[src/rtl/mips_pkg.sv]
// Shared definitions for the MIPS pipeline: reset/bubble/halt encodings and
// the instruction-fetch FSM state type.
package mips_pkg;

  localparam logic [31:0] NOP_INSTR  = 32'h0000_0000;
  localparam logic [31:0] HALT_INSTR = 32'hFFFF_FFFF;
  localparam logic [31:0] RESET_PC   = 32'h0000_0000;

  typedef enum logic {
    RUN    = 1'b0,
    HALTED = 1'b1
  } fetch_state_t;

endpackage

[src/rtl/pc_reg.sv]
// Program counter for the IF stage: holds the PC, selects between a redirect
// target, the sequential PC+4, or holding, and exposes PC+4 for IF/ID.
module pc_reg #(
  parameter int              PC_W     = 32,
  parameter logic [PC_W-1:0] RESET_PC = '0
) (
  input  logic            clka,
  input  logic            rst_n,
  input  logic            load_target,
  input  logic            advance,
  input  logic [PC_W-1:0] target,
  output logic [PC_W-1:0] pc,
  output logic [PC_W-1:0] pc_plus4
);

  assign pc_plus4 = pc + PC_W'(4);

  // Redirect wins over sequential advance; otherwise the PC is held.
  always_ff @(posedge clka or negedge rst_n) begin
    if (!rst_n) begin
      pc <= RESET_PC;
    end else if (load_target) begin
      pc <= target;
    end else if (advance) begin
      pc <= pc_plus4;
    end
  end

endmodule

[src/rtl/instruction_fetch.sv]
// MIPS IF stage. Drives the instruction RAM address from the PC, captures the
// returned word into the IF/ID register one cycle later, and handles stall,
// branch/jump redirect with flush, debug single-step and HALT detection.
module instruction_fetch
  import mips_pkg::fetch_state_t, mips_pkg::RUN, mips_pkg::HALTED;
#(
  parameter int                 PC_W       = 32,
  parameter int                 ADDR_W     = 11,
  parameter int                 INSTR_W    = 32,
  parameter logic [PC_W-1:0]    RESET_PC   = PC_W'(mips_pkg::RESET_PC),
  parameter logic [INSTR_W-1:0] HALT_INSTR = INSTR_W'(mips_pkg::HALT_INSTR),
  parameter logic [INSTR_W-1:0] NOP_INSTR  = INSTR_W'(mips_pkg::NOP_INSTR)
) (
  input  logic               clka,
  input  logic               rst_n,
  output logic [ADDR_W-1:0]  o_addr,
  input  logic [INSTR_W-1:0] i_instr,
  input  logic               i_stall,
  input  logic               i_branch_taken,
  input  logic [PC_W-1:0]    i_branch_target,
  input  logic               i_jump,
  input  logic [PC_W-1:0]    i_jump_target,
  input  logic               i_debug_mode,
  input  logic               i_step,
  output logic [INSTR_W-1:0] o_ifid_instr,
  output logic [PC_W-1:0]    o_ifid_pc4,
  output logic               o_ifid_valid,
  output logic [PC_W-1:0]    o_pc,
  output logic               o_halted,
  output logic [31:0]        o_fetch_count
);

  fetch_state_t    state;
  logic [PC_W-1:0] pc;
  logic [PC_W-1:0] pc_plus4;
  logic [PC_W-1:0] redirect_target;
  logic            running;
  logic            redirect;
  logic            adv;
  logic            accept;
  logic            fetch_halt;
  logic            load_target;
  logic            advance_pc;

  // Branch comes from EX and is older than a jump from ID, so it wins.
  // A redirect bypasses stall and debug gating, but a halted core ignores it.
  assign running         = (state == RUN);
  assign redirect        = i_branch_taken | i_jump;
  assign redirect_target = i_branch_taken ? i_branch_target : i_jump_target;
  assign adv             = running & (~i_debug_mode | i_step);
  assign accept          = adv & ~redirect & ~i_stall;
  assign fetch_halt      = (i_instr == HALT_INSTR);
  assign load_target     = running & redirect;
  assign advance_pc      = accept & ~fetch_halt;

  pc_reg #(
    .PC_W    (PC_W),
    .RESET_PC(RESET_PC)
  ) u_pc_reg (
    .clka       (clka),
    .rst_n      (rst_n),
    .load_target(load_target),
    .advance    (advance_pc),
    .target     (redirect_target),
    .pc         (pc),
    .pc_plus4   (pc_plus4)
  );

  // IF/ID register, fetch counter and RUN/HALTED FSM; a fetched HALT word is
  // passed downstream once as valid, then bubbles follow until reset.
  always_ff @(posedge clka or negedge rst_n) begin
    if (!rst_n) begin
      state         <= RUN;
      o_ifid_instr  <= NOP_INSTR;
      o_ifid_pc4    <= '0;
      o_ifid_valid  <= 1'b0;
      o_fetch_count <= '0;
    end else if (state == HALTED) begin
      o_ifid_instr  <= NOP_INSTR;
      o_ifid_pc4    <= '0;
      o_ifid_valid  <= 1'b0;
    end else if (redirect) begin
      o_ifid_instr  <= NOP_INSTR;
      o_ifid_pc4    <= '0;
      o_ifid_valid  <= 1'b0;
    end else if (accept) begin
      o_ifid_instr  <= i_instr;
      o_ifid_pc4    <= pc_plus4;
      o_ifid_valid  <= 1'b1;
      o_fetch_count <= o_fetch_count + 32'd1;
      if (fetch_halt) begin
        state <= HALTED;
      end
    end
  end

  assign o_addr   = pc[ADDR_W-1:0];
  assign o_pc     = pc;
  assign o_halted = (state == HALTED);

endmodule

[config.mk]
export PLATFORM = asap7
export DESIGN_NAME = instruction_fetch
export DESIGN_NICKNAME = d
export VERILOG_FILES = /design/src/rtl/mips_pkg.sv /design/src/rtl/pc_reg.sv /design/src/rtl/instruction_fetch.sv
export SDC_FILE = /design/constraint.sdc
export NUM_CORES = 1
export LEC_CHECK = 0
export ABC_AREA = 1
export ABC_CLOCK_PERIOD_IN_PS = 1130
export BUFFER_PORTS_ARGS = -buffer_cell BUFx2_ASAP7_75t_R
export CELL_PAD_IN_SITES_DETAIL_PLACEMENT = 0
export CELL_PAD_IN_SITES_GLOBAL_PLACEMENT = 1
export CORE_ASPECT_RATIO = 1.5
export CORE_MARGIN = 1.2
export CORE_UTILIZATION = 46
export CORNER = WC
export CTS_CLUSTER_DIAMETER = 40
export DETAILED_ROUTE_END_ITERATION = 8
export GPL_TIMING_DRIVEN = 0
export PLACE_DENSITY_LB_ADDON = 0.1
export SLEW_MARGIN = 20
export SYNTH_ARGS = -nofsm -noshare
export SYNTH_HDL_FRONTEND = slang
export SYNTH_HIERARCHICAL = 1
export SYNTH_MINIMUM_KEEP_SIZE = 0
export SYNTH_SLANG_ARGS = --single-unit
export TNS_END_PERCENT = 30
[constraint.sdc]
# times in ps, capacitances in fF
create_clock -name clka -period 1130 [get_ports clka]
set_input_delay 169.5 -clock clka [delete_from_list [all_inputs] [get_ports clka]]
set_output_delay 169.5 -clock clka [all_outputs]
set_load 2 [all_outputs]
; After elaboration in Yosys (flattened, before gate mapping)
; Index checks and enable logic that the tools add are counted.
[classes]
add_sub_neg = 2
n_eq_ne = 1
mux = 16
bitwise_logic = 12
reduce_logical = 3
[op_table]
columns = operator, n
row1 = two-way mux 32 bit, 9
row2 = adder 32 x 1 -> 32 bit (second input constant), 1
row3 = adder 32 x 3 -> 32 bit (second input constant), 1
row4 = equality test 32 bit (second input constant), 1
row5 = two-way mux 1 bit, 7
row6 = bitwise AND 1 bit, 5
row7 = inverter 1 bit, 5
row8 = AND reduction 3 bit, 1
row9 = nonzero test 3 bit, 1
row10 = bitwise OR 1 bit, 2
row11 = nonzero test 2 bit, 1
[word_totals]
regBits = 130
output_inout_bits = 141
word_cells = 40

; Depth between registers and ports, before layout
; Gate-level depths: netlist of run 1.
[depth]
depth_word = 8
depth_mapped = 11
ltp_nobuf = 8

; By module
; Netlist of run 1, hierarchy kept.
[by_module_without_submodules]
columns = module, instances, cells_per_inst, area_each_um2, seq_area_each_um2
row1 = instruction_fetch, 1, 527, 77.026, 37.150
row2 = pc_reg, 1, 302, 38.710, 12.131

; Worst setup path after synthesis of run 1
; No wires, ideal clock.
[synth_timing]
kind = input-to-reg
from = in i_stall
to = reg u_pc_reg.pc[18]
setup_ps = 39.1
arrival_ps = 568.8
required_ps = 1090.9
setup_slack_ps = 522.1
stages = 11
path_cell_list = INVx1 > OAI21x1 > NOR2x2 > BUFx6f > BUFx3 > AND2x2 > INVx1 > NOR2x1 > INVx1 > BUFx2 > OAI21x1
[synth_via]
elab_chain_cells = 4
[synth_lines]
columns = element, line
row1 = "start, declared", instruction_fetch.sv:18  ; input logic i_stall,
row2 = inverter 1 bit, instruction_fetch.sv:51  ; assign accept = adv & ~redirect & ~i_stall;
row3 = bitwise AND 1 bit, instruction_fetch.sv:51
row4 = bitwise AND 1 bit, instruction_fetch.sv:54  ; assign advance_pc = accept & ~fetch_halt;
row5 = via advance_pc, instruction_fetch.sv:43  ; logic advance_pc;
row6 = nonzero test 2 bit (no line), -
row7 = "end signal, assigned", pc_reg.sv:23  ; pc <= target;
row8 = "end signal, assigned", pc_reg.sv:25  ; pc <= pc_plus4;
row9 = "end, declared", pc_reg.sv:12  ; output logic [PC_W-1:0] pc,
; The timed path passes the listed nets, and every way through them passes these cells.
; A chain may end at the register's enable or synchronous reset.

; Worst setup path in the final report of run 1
[layout_timing]
from = in i_branch_taken
to = reg u_pc_reg.pc[23]
[layout_via]
elab_chain_cells = 6
[layout_lines]
columns = element, line
row1 = "start, declared", instruction_fetch.sv:19  ; input logic i_branch_taken,
row2 = bitwise OR 1 bit, instruction_fetch.sv:48  ; assign redirect = i_branch_taken | i_jump;
row3 = inverter 1 bit (no line), -
row4 = bitwise AND 1 bit (2 in a row), instruction_fetch.sv:51
row5 = bitwise AND 1 bit, instruction_fetch.sv:54
row6 = via advance_pc, instruction_fetch.sv:43
row7 = nonzero test 2 bit (no line), -
; The timed path passes the listed nets, and every way through them passes these cells.

==> results of run 1 <==
[through the flow]
| stage | setup WS, ps | std cells | hold WS (ps) | total power [mW] | utilization |
|---|---|---|---|---|---|
| 2_1_floorplan | 522 | 957 | 88.6 | 0.0944 | - |
| 5_1_grt | 489 | 1376 | 36.3 | 0.218 | 0.602 |
| 3_3_place_gp | 392 | 1342 | 95.1 | 0.108 | 0.579 |
| 3_5_place_dp | 390 | 1344 | 97.0 | 0.109 | 0.583 |
| 6_report | 519 | 1376 | 44.6 | 0.211 | 0.602 |
| 4_1_cts | 516 | 1376 | 40.6 | 0.212 | 0.602 |
[layout make-up]
type                            instances  area share
Sequential cell                       130       0.331
Inverter                              160      0.0479
Clock inverter                         12     0.00656
Buffer                                 43      0.0217
Timing Repair Buffer                  245       0.125
Clock buffer                           20      0.0258
Tap cell                              142      0.0278
Tie cell                              130      0.0382
Multi-Input combinational cell        494       0.376
[cell families after synthesis]
group / after synthesis / synth area share
simple gates: 268 / 0.227
buf+inv: 203 / 0.0897
compound gates: 176 / 0.187
flops: 130 / 0.426
xor+xnor: 50 / 0.0695
other cells: 2 / 0.000756
[synth_stat cells (4+ instances only)]
cell and count:
NAND2x1 69, NOR2x1 88, DFFASRHQNx1 130, AO22x1 21, AO22x2 56, AND2x2 49, NAND3x1 10, AO21x1 46
AOI22x1 15, AOI21x1 7, AND3x1 10, INVx1 154, INVx3 4, XOR2x2 48, NOR3x1 11, NAND2x2 7
NOR2x2 5, BUFx2 40, AO21x2 4, OR2x2 4, AND4x1 12, OAI21x1 24
[final timing paths]
check,to,depth (start not counted),slack (ps)
worst max-delay path,u_pc_reg/pc[23],12,519
worst min-delay path,o_fetch_count[31],1,45
worst max register to register,u_pc_reg/pc[22],10,519
worst min register to register,o_fetch_count[7],1,96
max in group asynchronous,u_pc_reg/pc[23],2,981
min in group clka,o_ifid_instr[19],2,78
[worst register-to-register path, delay by kind of cell (launching register included)]
family	cells	stage delay, ps
compound gates	2	54
buf+inv	4	241
flops	1	120
simple gates	4	159
[where the power goes]
part | internal (mW) | total (mW) | switching (mW)
registers | 0.0681 | 0.0713 | 0.00290
clock network | 0.0591 | 0.104 | 0.0448
logic | 0.0162 | 0.0356 | 0.0182
total | 0.143 | 0.211 | 0.0660
[layer usage]
layer  wire (µm)  up-vias  part of all wire
M1             -     3272                 -
M2           972     4601              0.35
M3          1480      434              0.53
M4           246      113             0.088
M5           101        0             0.036
M6             0        0                 0
M7             0        -                 0
==> results.toml, run 1 <==
[status]
status = "finished, final reports clean"

[cts]
clk_pin_slew_ps = 22
cts_resized = 0
cts_buffer_depth = 2
numCtsBuffers = 17
cts-root-buf = "BUFx4"
cts_max_level = 4
hold_buffers = 0
clkLatencyLatePin_ps = 125
cts_sinks = 130
cts_setup_buffers = 0
cts_tree = "built"

[grt]
gr-usage-m3 = 0.230
grtUsagem2 = 0.204
grt_pass1_vias = 8218
grt_first_pass_wirelength_um = 4290
grt_usage = 0.103
busiest_layer = "M3"
grt_max_degree = 61
use_m4 = 0.0340
overflow = 0

[yosys]
synth_cell_types = 31
synthCells = 829
synth_area_um2 = 116
async_flop_share = 1.00
syn_area_per_cell_um2 = 0.140
ys_ff_latch = 130
seq_area_frac_synth = 0.426
synthFlopType = "DFFASRHQNx1"
synth.top_cell.area_share = 0.426
synth_top_cell_by_area = "DFFASRHQNx1"
synth_warnings = 33
yosys-top-cells-area = "DFFASRHQNx1, AO22x2, NOR2x1"

[sta]
finalHoldViolCount = 0
period_needed_ps = 611
timing.setup.tns_ps = 0
tightest_slew_ps = 116
fin_crit_sh = 0.541
slew_viol_final = 0
relSlewSlack = 0.638
skew_ps = 9.06
rsz0062_at_grt = "no"
setup_viol = 0
max_freq_mhz = 1640

[worst_setup_path]
max_stage_delay_ps = 74
crit_buf_inv = 6
crit_arrival_ps = 691
cp-end-kind = "register"
crit_type = "in2reg"
reg2reg_from = "o_halted"
start_kind = "input pin"
cp_max_fo = 10
cp_slowest_cell = "BUFx2"
path_cells = "BUFx2, NOR2x2, NAND2x2, NOR2x2, BUFx6f, BUFx3, AND2x2, INVx1, NOR2x1, INVx1, BUFx2, OAI21x1"
cp_data_required_time_ps = 1210
cp_top_family = "buffers and inverters"
crit_path_start = "i_branch_taken"

[finish]
multi_input_area_um2 = 56.0
fill_cells = 1471
seq_area_um2 = 49.3
layout_common_cells = "BUFx2, INVx1, DFFASRHQNx1, TIEHIx1, NOR2x1"
final_area_um2 = 149
fin_nets = 1324
final_common_cell = "BUFx2"
syn_to_final_growth_pct = 28.7
num_antenna_cells = 0
post_route_cells_drive_above_1_share = 0.407

[placement]
place_hpwl_um = 2350
dpl_cell_area_um2 = 144
placement.io_buffers = 243
gp_congestion = 0.548

[power_and_ir_drop]
ir_drop_mv = 0.726
power_density_nw_per_um2 = 1420
p_leak_nw = 1590

[detailed_routing]
dr.pass1.iters = 3
totalWireLength_um = 2800
drcViolationCount = 0
wl_per_cell_um = 2.04
ant_nets = 0
drt_iter0_markers = 106
vias_per_cell = 6.12
dr_total_vias = 8420

[floorplan]
initial_utilization = 0.468
die-area_um2 = 335
die_w_um = 15.4
die_height_um = 21.8
design.core.area_um2 = 247
io_pins = 244
row_count = 71

[worst_hold_path]
hp-class = "in2async"

[flow_run]
drv_cap = 0
(Power assumes the default switching activity.)
==> run 2, diff against run 1 <==
- ABC_CLOCK_PERIOD_IN_PS: 1130 -> 520
- CORE_UTILIZATION: 46 -> 38
- clock period: 1130 -> 520 ps (I/O delays scaled with it)
==> run 2 against run 1 <==
Hold slack got worse by 36 ps. Final cell count grew 4.4%. First-iteration DRC count down 28%. Non-clock buffer count increased by 46. Utilization is 9.1 points lower. Worst setup slack lost 500 ps. Design area rose by 2.6%.
==> results.toml, run 2 (same netlist as run 1, synthesis figures left out) <==
[cts]
cts_tree = "built"
clkLatencyLatePin_ps = 127
cts_buffer_depth = 2
clk_pin_slew_ps = 24
cts_sinks = 130
cts_max_level = 4
cts-root-buf = "BUFx4"
numCtsBuffers = 17

[power_and_ir_drop]
power_density_nw_per_um2 = 3040
ir_drop_mv = 1.27
p_leak_nw = 1650

[worst_setup_path]
cp_slowest_cell = "DFFASRHQNx1"
crit_type = "reg2reg"
max_stage_delay_ps = 106
cp_common_cell = "BUFx4f"
start_kind = "register"
cp_data_required_time_ps = 610
crit_arrival_ps = 587
cp_top_family = "buffers and inverters"
crit_buf_inv = 4
path_cells = "NAND2x2, NOR2x2, BUFx6f, BUFx3, AND2x2, NOR2x1, BUFx4f, BUFx4f, AOI22x1, OAI21x1"
cp_max_fo = 10
cp-end-kind = "register"

[finish]
final_cells = 1436
post_route_cells_drive_above_1_share = 0.429
layout_common_cells = "BUFx2, INVx1, DFFASRHQNx1, TIEHIx1, NOR2x1"
final_common_cell = "BUFx2"
post-route-util = 0.511
syn_to_final_growth_pct = 32.1
fin_nets = 1370
num_antenna_cells = 0

[placement]
place_hpwl_um = 2520
dpl.cell_count = 1358
placement.io_buffers = 243
gp_congestion = 0.555

[floorplan]
initial_utilization = 0.387
row_count = 78
io_pins = 244
die_w_um = 16.6
die-area_um2 = 396
design.core.area_um2 = 299
die_height_um = 23.8

[grt]
grt_first_pass_wirelength_um = 4620
grt_pass1_vias = 8421
grt_usage = 0.0947
overflow = 0
grt_max_degree = 54

[sta]
setup_viol = 0
period_needed_ps = 497
finalHoldViolCount = 0
timing.setup.tns_ps = 0
max_freq_mhz = 2010
tightest_slew_ps = 117
rsz0062_at_grt = "no"
relSlewSlack = 0.634
skew_ps = 8.05
fin_crit_sh = 0.955
slew_viol_final = 0

[detailed_routing]
vias_per_cell = 6.05
ant_nets = 0
wl_per_cell_um = 2.14
dr_total_vias = 8690
drt_iter0_markers = 76
drcViolationCount = 0
totalWireLength_um = 3070
dr.pass1.iters = 4

[worst_hold_path]
hp-class = "in2reg"

[status]
status = "finished, final reports clean"

[flow_run]
drv_cap = 0
run 2: worst paths after layout:
check,startpoint,endpoint,slack [ps],cells after the start
setup reg to reg,o_halted,u_pc_reg/pc[27],23,10
min in group asynchronous,rst_n,o_ifid_instr[18],25,4
hold reg to reg,o_fetch_count[7],o_fetch_count[7],95,1
max in group asynchronous,rst_n,u_pc_reg/pc[2],432,4
hold / removal,i_jump_target[20],u_pc_reg/pc[20],8,4
setup / recovery,o_halted,u_pc_reg/pc[27],23,10
run 2: layout make-up:
type,count,area (µm²)
Fill cell,1747,146
Buffer,43,3.34
Tap cell,156,4.55
Timing Repair Buffer,291,22.0
Clock inverter,14,1.31
Sequential cell,130,49.3
Inverter,160,7.14
Tie cell,130,5.69
Clock buffer,18,3.54
Multi-Input combinational cell,494,56.0
run 2: per-stage QoR:
step           power (mW)  area [µm²]  setup slack, ps  hold WS (ps)
4_1_cts             0.467         152             1.55         0.350
3_3_place_gp        0.233         144             -118          95.5
3_5_place_dp        0.234         145             -118          93.1
5_1_grt             0.481         153             1.25       -0.0957
6_report            0.465         153             23.2          8.28
2_1_floorplan       0.204         121             3.20          49.8
run 2: per-layer routing:
metal  wire length (µm)  up-vias  global-route usage  share of wire
M7                    0        -                   0              0
M6                    0        0                   0              0
M5                  127        0              0.0300          0.041
M4                  251      123              0.0381          0.082
M3                 1580      431               0.208           0.52
M2                 1110     4772               0.184           0.36
M1                    -     3364                   -              -
run 2: tightest hold or removal path: cells and delay by family:
kind / cells / cell delay, ps
AO/OA/AOI/OAI: 3 / 58
buffers and inverters: 1 / 23
run 2: what timing repair did:
action,4_1_cts,5_1_grt
setup endpoints to repair,29,13
endpoints found under the hold margin,69,27
hold buffers,34,10
pin swaps,0,0
setup buffers,2,0
run 2: power by group:
group	switching [mW]	total, mW	internal, mW	leakage [nW]
Sequential	0.00651	0.155	0.148	261
Combinational	0.0411	0.0807	0.0383	1290
Clock	0.106	0.229	0.123	94.8
Total	0.154	0.465	0.309	1650
